**config.mk**
```make
export PLATFORM = asap7
export DESIGN_NAME = hpdcache_miss_refill
export DESIGN_NICKNAME = d
export VERILOG_FILES = /design/src/rtl/hpdcache_miss_refill.sv
export SDC_FILE = /design/constraint.sdc
export NUM_CORES = 1
export LEC_CHECK = 0
export CAP_MARGIN = 0
export CORE_MARGIN = 1
export CORE_UTILIZATION = 30
export CORNER = BC
export DETAILED_ROUTE_END_ITERATION = 10
export DONT_BUFFER_PORTS = 1
export GPL_TIMING_DRIVEN = 0
export PLACE_DENSITY = 0.51
export SYNTH_ARGS = -nofsm -noshare
export SYNTH_HDL_FRONTEND = slang
export SYNTH_SLANG_ARGS = --single-unit
```
**constraint.sdc**
```tcl
# times in ps, capacitances in fF
create_clock -name clk_i -period 201 [get_ports clk_i]
set_input_delay 40.2 -clock clk_i [delete_from_list [all_inputs] [get_ports clk_i]]
set_output_delay 40.2 -clock clk_i [all_outputs]
set_load 2 [all_outputs]
```
**src/rtl/hpdcache_miss_refill.sv**
```systemverilog
// rtl/hpdcache_miss_refill.sv - collects refill beats into a line, acks the owning MSHR entry and emits the line.
// Optional HPDCACHE_REFILL_ERR_CHECK_EN adds beat/protocol error tracking on refill_error_o.
module hpdcache_miss_refill #(
    parameter int MSHR_SET_WIDTH = 2,
    parameter int MSHR_WAY_WIDTH = 2,
    parameter int BEATS          = 4,
    parameter int BEAT_WIDTH     = 64,
    parameter int TID_WIDTH      = 6
) (
    input  logic                                   clk_i,
    input  logic                                   rst_ni,
    input  logic                                   mem_rsp_valid_i,
    output logic                                   mem_rsp_ready_o,
    input  logic [MSHR_WAY_WIDTH+MSHR_SET_WIDTH-1:0] mem_rsp_id_i,
    input  logic [BEAT_WIDTH-1:0]                  mem_rsp_data_i,
    input  logic                                   mem_rsp_last_i,
    input  logic                                   mem_rsp_error_i,
    output logic                                   mshr_ack_o,
    output logic                                   mshr_ack_cs_o,
    output logic [MSHR_SET_WIDTH-1:0]              mshr_ack_set_o,
    output logic [MSHR_WAY_WIDTH-1:0]              mshr_ack_way_o,
    input  logic [TID_WIDTH-1:0]                   mshr_ack_req_id_i,
    input  logic                                   mshr_ack_need_rsp_i,
    output logic                                   refill_valid_o,
    input  logic                                   refill_ready_i,
    output logic [BEATS*BEAT_WIDTH-1:0]            refill_data_o,
    output logic [TID_WIDTH-1:0]                   refill_req_id_o,
    output logic                                   refill_need_rsp_o,
    output logic                                   refill_error_o,
    output logic                                   busy_o
);

    localparam int CW   = (BEATS > 1) ? $clog2(BEATS) : 1;
    localparam int ID_W = MSHR_WAY_WIDTH + MSHR_SET_WIDTH;

    typedef enum logic [1:0] {COLLECT, ACK, RDATA, EMIT} state_t;

    state_t                       state_q, state_d;
    logic [CW-1:0]                cnt_q;
    logic [BEAT_WIDTH-1:0]        buf_q [BEATS];
    logic [ID_W-1:0]              id_q;
    logic [BEATS*BEAT_WIDTH-1:0]  line_q, line_next;
    logic [TID_WIDTH-1:0]         req_id_q;
    logic                         need_rsp_q;

    logic beat_acc, cnt_full, line_done, handshake;

    assign beat_acc  = mem_rsp_valid_i && (state_q == COLLECT);
    assign cnt_full  = (cnt_q == CW'(BEATS - 1));
    assign line_done = beat_acc && (mem_rsp_last_i || cnt_full);
    assign handshake = (state_q == EMIT) && refill_ready_i;

    always_ff @(posedge clk_i or negedge rst_ni) begin
        if (!rst_ni) state_q <= COLLECT;
        else         state_q <= state_d;
    end

    always_comb begin
        state_d = state_q;
        case (state_q)
            COLLECT: if (line_done) state_d = ACK;
            ACK:     state_d = RDATA;
            RDATA:   state_d = EMIT;
            EMIT:    if (refill_ready_i) state_d = COLLECT;
            default: state_d = COLLECT;
        endcase
    end

    always_comb begin
        mem_rsp_ready_o = (state_q == COLLECT);
        mshr_ack_o      = (state_q == ACK);
        mshr_ack_cs_o   = (state_q == ACK);
        refill_valid_o  = (state_q == EMIT);
    end

    // The completing beat goes straight into the output line; untouched slots are already zero.
    always_comb begin
        line_next = '0;
        for (int k = 0; k < BEATS; k++) begin
            line_next[k*BEAT_WIDTH +: BEAT_WIDTH] = (cnt_q == CW'(k)) ? mem_rsp_data_i : buf_q[k];
        end
    end

    always_ff @(posedge clk_i or negedge rst_ni) begin
        if (!rst_ni) begin
            cnt_q      <= '0;
            id_q       <= '0;
            line_q     <= '0;
            req_id_q   <= '0;
            need_rsp_q <= 1'b0;
            for (int k = 0; k < BEATS; k++) buf_q[k] <= '0;
        end else begin
            if (beat_acc) begin
                if (cnt_q == '0) id_q <= mem_rsp_id_i;
                if (line_done) begin
                    cnt_q  <= '0;
                    line_q <= line_next;
                    for (int k = 0; k < BEATS; k++) buf_q[k] <= '0;
                end else begin
                    cnt_q        <= cnt_q + CW'(1);
                    buf_q[cnt_q] <= mem_rsp_data_i;
                end
            end
            if (state_q == RDATA) begin
                req_id_q   <= mshr_ack_req_id_i;
                need_rsp_q <= mshr_ack_need_rsp_i;
            end
        end
    end

    assign mshr_ack_set_o    = id_q[MSHR_SET_WIDTH-1:0];
    assign mshr_ack_way_o    = id_q[ID_W-1:MSHR_SET_WIDTH];
    assign refill_data_o     = line_q;
    assign refill_req_id_o   = req_id_q;
    assign refill_need_rsp_o = need_rsp_q;
    assign busy_o            = (state_q != COLLECT) || (cnt_q != '0);

`ifdef HPDCACHE_REFILL_ERR_CHECK_EN
    logic err_q;
    logic proto_err;

    // Early last, or a full line without last, both flag a malformed refill.
    assign proto_err = line_done && (mem_rsp_last_i != cnt_full);

    always_ff @(posedge clk_i or negedge rst_ni) begin
        if (!rst_ni)       err_q <= 1'b0;
        else if (handshake) err_q <= 1'b0;
        else if (beat_acc)  err_q <= err_q | mem_rsp_error_i | proto_err;
    end

    assign refill_error_o = err_q;
`else
    logic unused_err;
    assign unused_err     = mem_rsp_error_i ^ handshake;
    assign refill_error_o = 1'b0;
`endif

endmodule

```
==> results of run 1 <==
==> timing repair <==
action | CTS | global route
cloned | 4 | 40
pin swaps | 5 | 126
hold endpoints to repair | 666 | 7
setup endpoints to repair | 506 | 495
hold buffers | 294 | 2
setup buffers | 24 | 63
==> kinds of logic (layout without fill, tap and decap cells) <==
| logic type | count (synthesis) | count (layout) | synth area share |
|---|---|---|---|
| xor gates and xnor gates | 1 | 1 | 0.000450 |
| other | 2 | 528 | 0.000245 |
| DFF | 527 | 527 | 0.561 |
| AOI/OAI and AO/OA | 851 | 852 | 0.272 |
| buffers and inverters | 710 | 1181 | 0.110 |
| and+or+nand+nor | 223 | 224 | 0.0564 |
==> registers in the layout, summed over array words and instances (netlist names) <==
signal,flops
cnt_q,2
buf_q,256
refill_need_rsp_o,1
refill_data_o,256
state_q,2
id_q,4
refill_req_id_o,6
==> final timing paths <==
kind	start	end	slack, ps	depth (start not counted)
max	cnt_q[0]$_DFFE_PN0P_	refill_data_o[23]$_DFFE_PN0P_	-37	9
min	mem_rsp_data_i[11]	refill_data_o[11]$_DFFE_PN0P_	5	5
max reg2reg	cnt_q[0]$_DFFE_PN0P_	refill_data_o[23]$_DFFE_PN0P_	-37	9
min reg2reg	buf_q[18]$_DFFE_PN0P_	buf_q[18]$_DFFE_PN0P_	39	1
max in group asynchronous	rst_ni	refill_data_o[153]$_DFFE_PN0P_	16	6
min in group asynchronous	rst_ni	buf_q[115]$_DFFE_PN0P_	13	5
==> cell usage after synthesis <==
library cell / number
AND2x4: 1
AO22x1: 119
AOI21x1: 257
AND4x1: 1
OAI21x1: 1
AND5x2: 1
INVx2: 1
AO22x2: 10
AND3x4: 2
AO21x1: 143
XOR2x2: 1
OA21x2: 2
BUFx6f: 31
TIELOx1: 1
AO32x1: 63
TIEHIx1: 1
NAND2x1: 133
BUFx12f: 1
BUFx2: 138
AND5x1: 1
OA211x2: 256
BUFx4f: 3
OR2x2: 1
INVx1: 526
NOR2x1: 77
AND2x2: 5
NOR2x2: 1
DFFASRHQNx1: 527
BUFx3: 10
==> through the flow <==
stage | TNS [ps] | util | cells
3_3_place_gp | -12077 | 0.329 | 3158
6_report | -11543 | 0.385 | 3631
2_1_floorplan | 0 | - | 2840
3_5_place_dp | -11140 | 0.331 | 3161
4_1_cts | -8826 | 0.364 | 3536
5_1_grt | -13202 | 0.385 | 3631
==> area by class of cell <==
| class | instances | area [sq um] |
|---|---|---|
| inverters | 527 | 23.2 |
| clock inverters | 10 | 1.11 |
| tie cells | 528 | 23.1 |
| well taps | 318 | 9.27 |
| plain buffers | 172 | 21.7 |
| multi-input cells | 1077 | 120 |
| repair buffers | 429 | 44.1 |
| clock buffers | 43 | 11.3 |
| fillers | 5841 | 726 |
| flip-flops and latches | 527 | 200 |
==> power groups by stage <==
stage	Combinational (W)	Clock, W	Sequential, W
global route	0.00752	0.00325	0.00786
global placement	0.00584	0	0.00779
finish	0.00715	0.00310	0.00776
floorplan	0.00488	0	0.00757
detailed placement	0.00594	0	0.00778
CTS	0.00649	0.00314	0.00769
==> routing by layer <==
metal / track usage / vias to the layer above / wire length (microns)
M1: - / 9052 / -
M7: 0 / - / 0
M4: 0.0278 / 255 / 1130
M6: 0 / 0 / 0
M2: 0.230 / 15837 / 4470
M5: 0.0157 / 0 / 282
M3: 0.199 / 1709 / 5650
==> worst max-delay path, cell delays in order, from the launching register on <==
cell and delay (ps):
DFFASRHQNx1 51, BUFx6f 18, NOR2x2 10, OA21x2 29, BUFx6f 19, BUFx12f 15, BUFx12f 15, BUFx12f 13
OA211x2 30, AOI21x1 11
==> flow_summary.json, run 1 <==
{
  "clkPwrFrac": 0.172,
  "h-tree-depth": 1,
  "final_nets": 3372,
  "finalCritPeriodShare": 1.18,
  "port_buffers": 0,
  "place_area_sq_um": 390,
  "holdWs_ps": 5.00,
  "grt_max_degree": 154,
  "n_antenna_cell": 0,
  "ant_nets": 0,
  "drv_slew": 0,
  "io_pins": 354,
  "ys_warn_count": 1,
  "die-area_sq_um": 1330,
  "hold_viol_final": 0,
  "grt_pass1_wl_microns": 15400,
  "cts_root_buf": "BUFx8",
  "finalClockSkew_ps": 9.45,
  "rsz0062_at_grt": "true",
  "run_status": "complete, but fails checks",
  "p_switching_w": 0.00693,
  "start_util": 0.302,
  "clkLatencyLatePin_ps": 78,
  "crit_arrival_ps": 300,
  "drt-initial-drc-count": 669,
  "sequentialPowerShare": 0.431,
  "vias_per_cell": 7.40,
  "finalCriticalPeriod_ps": 238,
  "yosys_register_bits": 527,
  "yosysSeqAreaShare": 0.561,
  "route.vias.total": 26853,
  "syn_area_sq_um": 356,
  "worst_ir_drop_vdd_mv": 10.0,
  "p_sw_frac": 0.385,
  "worstSetupPathType": "reg2reg",
  "powerDensity_nw_per_um2": 39600,
  "place.gp.congestion": 0.575,
  "placement_rows": 127,
  "synth_top_area_share": 0.561,
  "mostFrequentLayoutCells": "DFFASRHQNx1, TIEHIx1, INVx1, BUFx2, AOI21x1",
  "cts_tree": "done",
  "p_leak_nw": 235,
  "gr-total-overflow": 0,
  "yosys-top-cells-area": "DFFASRHQNx1, AOI21x1, OA211x2",
  "worstMarginPinSlew_ps": 292,
  "die_w_microns": 36.5,
  "core_sq_um": 1180,
  "cp-end-kind": "register",
  "clk_pin_slew_ps": 16,
  "power_w": 0.0180,
  "die_h_microns": 36.5,
  "post_drt_wl_per_cell_microns": 3.17,
  "dp_hpwl_microns": 7480,
  "grt_usage": 0.0967,
  "cp-start-kind": "register",
  "relSlewSlack": 0.0870,
  "totalWireLength_microns": 11500,
  "final_cell_area_sq_um": 454,
  "yosysUniqueCellTypes": 29,
  "drc": 0,
  "area_growth_pct": 27.4,
  "grt_pass1_vias": 23012,
  "drive_gt1_frac": 0.299,
  "drv_cap": 0,
  "p_int_w": 0.0111,
  "holdCritPathClass": "in2reg",
  "avgSynthCellArea_sq_um": 0.154,
  "clock_path_buffers": 3,
  "dr.pass1.iters": 4,
  "synth_cells": 2314,
  "max_clock_freq_mhz": 4200,
  "synth_largest_area_cell": "DFFASRHQNx1",
  "cts_sinks": 527,
  "place_ws_ps": -33.1,
  "crit_required_ps": 263,
  "violations": "negative setup slack",
  "finalSetupViolations": 511,
  "combinationalPowerShare": 0.397,
  "path_max_fanout": 6,
  "cts-buffers-inserted": 29,
  "fin_ws_ps": -37.0
}
Note: power is estimated with default switching activity, not from simulation.
==> run 2: changes to the inputs <==
Settings changed: RECOVER_POWER set to 50.
==> run 2 against run 1 <==
Effect of this change: the run ends with max-capacitance violations, max-slew violations, negative setup slack unresolved; register-to-register slack about the same; non-clock buffer count unchanged; combinational power about the same; power about the same; worst setup slack worse by 2.0 ps; first-iteration DRC count up 0.45%; sequential share of layout area up 0.14 points; die area unchanged; final cell count unchanged; sequential power about the same; clock skew up 0.071 ps; critical endpoint is now refill_data_o[153]$_DFFE_PN0P_; highest routed layer unchanged.
==> flow_summary.json, run 2 (synthesis results as in run 1) <==
{
  "drv_cap": 2,
  "grt_pass1_vias": 23012,
  "cts_tree": "done",
  "holdCritStartpoint": "mem_rsp_data_i[11]",
  "cts_root_buf": "BUFx8",
  "finalClockSkew_ps": 9.52,
  "timing.rr.end": "refill_data_o[23]$_DFFE_PN0P_",
  "clock_path_buffers": 3,
  "clk_pin_slew_ps": 15,
  "post_drt_wl_per_cell_microns": 3.18,
  "path_max_fanout": 112,
  "dr.pass1.iters": 4,
  "regArea_sq_um": 200,
  "final_cell_area_sq_um": 453,
  "holdCritPathClass": "in2reg",
  "whs_path_depth": 5,
  "grt_usage": 0.0967,
  "grt_max_degree": 154,
  "worstMarginPinSlew_ps": 429,
  "place.gp.congestion": 0.575,
  "finalSetupViolations": 591,
  "crit_arrival_ps": 338,
  "holdWs_ps": 4.90,
  "die_h_microns": 36.5,
  "max_clock_freq_mhz": 4170,
  "multi_input_area_sq_um": 120,
  "totalWireLength_microns": 11500,
  "slowest_stage": "BUFx2",
  "violations": "max-capacitance violations, max-slew violations, negative setup slack",
  "cp-end-kind": "asynchronous set/reset pin",
  "max_stage_delay_ps": 74,
  "area_growth_pct": 27.0,
  "core_sq_um": 1180,
  "final_nets": 3372,
  "route.vias.total": 26917,
  "clkLatencyLatePin_ps": 78,
  "ant_nets": 0,
  "fillers": 5849,
  "worst_ir_drop_vdd_mv": 10.0,
  "cp-start-kind": "input port",
  "place_area_sq_um": 390,
  "gr-total-overflow": 0,
  "grt_pass1_wl_microns": 15400,
  "worst-path-buf-inv": 6,
  "finalCriticalPeriod_ps": 240,
  "placement_rows": 127,
  "h-tree-depth": 1,
  "worstSetupPathType": "in2async",
  "n_antenna_cell": 0,
  "cts_sinks": 527,
  "rsz0062_at_grt": "true",
  "powerDensity_nw_per_um2": 39800,
  "critPathLaunch": "rst_ni",
  "fin_ws_ps": -39.0,
  "finalCritPeriodShare": 1.19,
  "drive_gt1_frac": 0.299,
  "vias_per_cell": 7.41,
  "run_status": "complete, but fails checks",
  "start_util": 0.302,
  "cts-buffers-inserted": 29,
  "dp_hpwl_microns": 7480,
  "worstPathCellList": "BUFx2 -> BUFx2 -> BUFx2 -> BUFx8 -> BUFx2 -> BUFx24",
  "relSlewSlack": -0.341,
  "cpLargestDelayFamily": "buffers and inverters",
  "drt-initial-drc-count": 672,
  "crit_required_ps": 299,
  "p_leak_nw": 233,
  "hold_path_end": "refill_data_o[11]$_DFFE_PN0P_",
  "r2r_start": "cnt_q[0]$_DFFE_PN0P_",
  "ff2ff_path_depth": 9,
  "reg2reg_slack_ps": -37,
  "io_pins": 354,
  "cpMostUsedCell": "BUFx2",
  "die-area_sq_um": 1330,
  "drv_slew": 134,
  "die_w_microns": 36.5,
  "drc": 0,
  "port_buffers": 0,
  "place_ws_ps": -33.1,
  "mostFrequentLayoutCells": "DFFASRHQNx1, TIEHIx1, INVx1, BUFx2, AOI21x1",
  "hold_viol_final": 0
}
==> run 2: worst max path at each step <==
stage	end	slack (ps)	cells after the start
finish	refill_data_o[153]$_DFFE_PN0P_	-39	6
global route	refill_data_o[153]$_DFFE_PN0P_	-43	6
CTS	busy_o	-37	5
detailed placement	buf_q[115]$_DFFE_PN0P_	-33	5
global placement	buf_q[242]$_DFFE_PN0P_	-34	6
floorplan	refill_data_o[100]$_DFFE_PN0P_	17	7
==> run 2: worst reg2reg max path, delay by kind of cell, from the launching register on <==
kind / cells / stage delay, ps
AOI/OAI and AO/OA: 3 / 73
buffers and inverters: 5 / 87
DFF: 1 / 51
and+or+nand+nor: 1 / 11
==> run 2: repair_timing <==
action,CTS,global route
hold endpoints to repair,666,7
cloned,4,40
setup buffers,24,63
endpoints found under the setup margin,506,495
hold buffers,294,2
pin swaps,5,126
==> run 2: power by group <==
group / switching [W] / total [W] / internal, W / leakage [nW]
logic: 0.00404 / 0.00713 / 0.00309 / 161
registers: 0.00141 / 0.00777 / 0.00635 / 59.9
clock network: 0.00147 / 0.00309 / 0.00162 / 11.8
==> run 2: layer usage <==
layer / wire length, microns / GRT usage / vias to the layer above
M3: 5640 / 0.199 / 1724
M1: - / - / 9052
M7: 0 / 0 / -
M5: 285 / 0.0157 / 0
M6: 0 / 0 / 0
M2: 4450 / 0.230 / 15876
M4: 1160 / 0.0278 / 265
==> run 2: through the flow <==
stage,total power (W),instances,setup TNS [ps],util
floorplan,0.0124,2840,0,-
global placement,0.0136,3158,-12077,0.329
detailed placement,0.0137,3161,-11140,0.331
CTS,0.0173,3536,-8826,0.364
global route,0.0186,3631,-15591,0.384
finish,0.0180,3631,-13741,0.384
==> run 2: area by class of cell <==
type	instances	share of cell area
flip-flops and latches	527	0.441
tie cells	528	0.0510
repair buffers	429	0.0942
plain buffers	172	0.0479
multi-input cells	1077	0.266
clock buffers	43	0.0251
inverters	527	0.0513
clock inverters	10	0.00245
well taps	318	0.0205
==> run 3: changes to the inputs <==
Settings changed: TNS_END_PERCENT set to 1.
==> run 3 against run 2 <==
Effect of this change: the run still ends with max-capacitance violations, max-slew violations, negative setup slack unresolved; critical endpoint is now refill_data_o[23]$_DFFE_PN0P_; hold slack got worse by 1.0 ps; first-iteration DRC count increased by 4.5%; sequential share of layout area increased by 2.4 points; clock power about the same.
==> flow_summary.json, run 3 (synthesis results as in run 1) <==
{
  "run_status": "complete, but fails checks",
  "violations": "max-capacitance violations, max-slew violations, negative setup slack",
  "worst_ir_drop_vdd_mv": 10.0,
  "final_cell_area_sq_um": 429,
  "sequentialPowerShare": 0.448,
  "post_drt_wl_per_cell_microns": 3.11,
  "port_buffers": 0,
  "ff2ff_path_depth": 9,
  "final_nets": 3273,
  "dp.cells": 3161,
  "r2r_start": "cnt_q[0]$_DFFE_PN0P_",
  "relSlewSlack": -0.346,
  "grt_pass1_vias": 22966,
  "holdCritStartpoint": "mem_rsp_data_i[51]",
  "grt_pass1_wl_microns": 15400,
  "max_stage_delay_ps": 44,
  "whs_path_depth": 4,
  "drt-m2-wl_microns": 4250,
  "cp_num_cells": 9,
  "crit_arrival_ps": 300,
  "h-tree-depth": 1,
  "mostFrequentLayoutCells": "DFFASRHQNx1, TIEHIx1, INVx1, BUFx2, AOI21x1",
  "clkPwrFrac": 0.180,
  "worstSetupPathType": "reg2reg",
  "drv_cap": 2,
  "drv_slew": 124,
  "max_clock_freq_mhz": 4200,
  "hold_viol_final": 0,
  "die_w_microns": 36.5,
  "clk_pin_slew_ps": 17,
  "route.vias.total": 26155,
  "area_growth_pct": 20.5,
  "fin_cells": 3532,
  "clock_path_buffers": 3,
  "cts_tree": "done",
  "totalWireLength_microns": 11000,
  "cts_root_buf": "BUFx8",
  "fillers": 5856,
  "worstPathCellList": "BUFx6f -> BUFx3 -> NOR2x2 -> OA21x2 -> BUFx12f -> BUFx3 -> BUFx6f -> OA211x2 -> AOI21x1",
  "place_area_sq_um": 390,
  "cts_sinks": 527,
  "worst-path-buf-inv": 5,
  "dp_hpwl_microns": 7480,
  "ant_nets": 0,
  "holdCritPathClass": "in2reg",
  "start_util": 0.302,
  "drc": 0,
  "n_antenna_cell": 0,
  "m4_length_microns": 1100,
  "path_max_fanout": 10,
  "p_leak_nw": 202,
  "grt_max_degree": 154,
  "place_ws_ps": -33.1,
  "cp-start-kind": "register",
  "vias_per_cell": 7.41,
  "p_int_w": 0.0105,
  "fin_ws_ps": -37.0,
  "cp-end-kind": "register",
  "cpLargestDelayFamily": "buffers and inverters",
  "rsz0062_at_grt": "true",
  "hold_path_end": "buf_q[179]$_DFFE_PN0P_",
  "worstMarginPinSlew_ps": 431,
  "multi_input_area_sq_um": 118,
  "core_sq_um": 1180,
  "finalClockSkew_ps": 8.78,
  "finalCriticalPeriod_ps": 238,
  "powerDensity_nw_per_um2": 40100,
  "combinationalPowerShare": 0.373,
  "finalSetupViolations": 553,
  "finalCritPeriodShare": 1.18,
  "drt-initial-drc-count": 702,
  "p_switching_w": 0.00669,
  "p_sw_frac": 0.389,
  "crit_required_ps": 263,
  "reg2reg_slack_ps": -37,
  "clkLatencyLatePin_ps": 78,
  "slowest_stage": "DFFASRHQNx1",
  "place.gp.congestion": 0.575,
  "routed-wl-m3_microns": 5320,
  "cts-buffers-inserted": 29,
  "timing.rr.end": "refill_data_o[23]$_DFFE_PN0P_",
  "die-area_sq_um": 1330,
  "grt_usage": 0.0967,
  "io_pins": 354,
  "drive_gt1_frac": 0.263,
  "gr-total-overflow": 0,
  "regArea_sq_um": 200,
  "die_h_microns": 36.5,
  "fin_tns_setup_ps": -11065,
  "final_util": 0.364,
  "dr.pass1.iters": 5,
  "placement_rows": 127
}
-- run 3: cell types whose count changed in the layout (fill, tap and decap cells not counted), sizes merged --
cell,delta
AND3,-1
BUF,-98
-- run 3: how the worst max path moves through the flow --
| stage | startpoint | endpoint | slack (ps) |
|---|---|---|---|
| after global placement | state_q[1]$_DFFE_PN0P_ | buf_q[242]$_DFFE_PN0P_ | -34 |
| after floorplan | state_q[1]$_DFFE_PN0P_ | refill_data_o[100]$_DFFE_PN0P_ | 17 |
| final | cnt_q[0]$_DFFE_PN0P_ | refill_data_o[23]$_DFFE_PN0P_ | -37 |
| after detailed placement | cnt_q[1]$_DFFE_PN0P_ | buf_q[115]$_DFFE_PN0P_ | -33 |
| after global routing | cnt_q[1]$_DFFE_PN0P_ | refill_data_o[215]$_DFFE_PN0P_ | -44 |
| after CTS | cnt_q[0]$_DFFE_PN0P_ | busy_o | -37 |
-- run 3: layout make-up --
cell class / instances / area share
buffer: 183 / 0.0440
clock buffer: 43 / 0.0264
clock inverter: 10 / 0.00258
inverter: 527 / 0.0540
multi-input combinational: 1076 / 0.274
sequential: 527 / 0.465
tap: 318 / 0.0216
tie: 528 / 0.0538
timing repair buffer: 320 / 0.0577
-- run 3: tightest hold or removal path, cell delays in order --
cell,delay [ps]
BUFx2,11
BUFx2,17
BUFx2,16
AO22x1,14
-- run 3: power by group through the flow --
stage | Clock (W) | Combinational (W) | Sequential (W)
2_1_floorplan | 0 | 0.00488 | 0.00757
3_3_place_gp | 0 | 0.00584 | 0.00779
3_5_place_dp | 0 | 0.00594 | 0.00778
4_1_cts | 0.00314 | 0.00643 | 0.00769
5_1_grt | 0.00325 | 0.00678 | 0.00780
6_report | 0.00309 | 0.00641 | 0.00770
-- run 3: through the flow --
stage	power (W)	hold WS (ps)
5_1_grt	0.0178	1.31
6_report	0.0172	3.89
3_5_place_dp	0.0137	32.2
2_1_floorplan	0.0124	23.3
3_3_place_gp	0.0136	35.6
4_1_cts	0.0173	0.0161
-- run 3: repair_timing --
| item | 4_1_cts | 5_1_grt |
|---|---|---|
| setup buffers | 13 | 4 |
| endpoints found under the setup margin | 506 | 512 |
| hold buffers | 296 | 1 |
| endpoints found under the hold margin | 666 | 3 |
| cloned | 2 | 0 |
| pin swaps | 8 | 25 |
-- run 3: layer usage --
| layer | vias to the layer above | track usage | part of all wire |
|---|---|---|---|
| M1 | 8852 | - | - |
| M2 | 15464 | 0.230 | 0.39 |
| M3 | 1577 | 0.198 | 0.48 |
| M4 | 260 | 0.0283 | 0.10 |
| M5 | 2 | 0.0164 | 0.028 |
| M6 | 0 | 0 | 0.000091 |
| M7 | - | 0 | 0 |
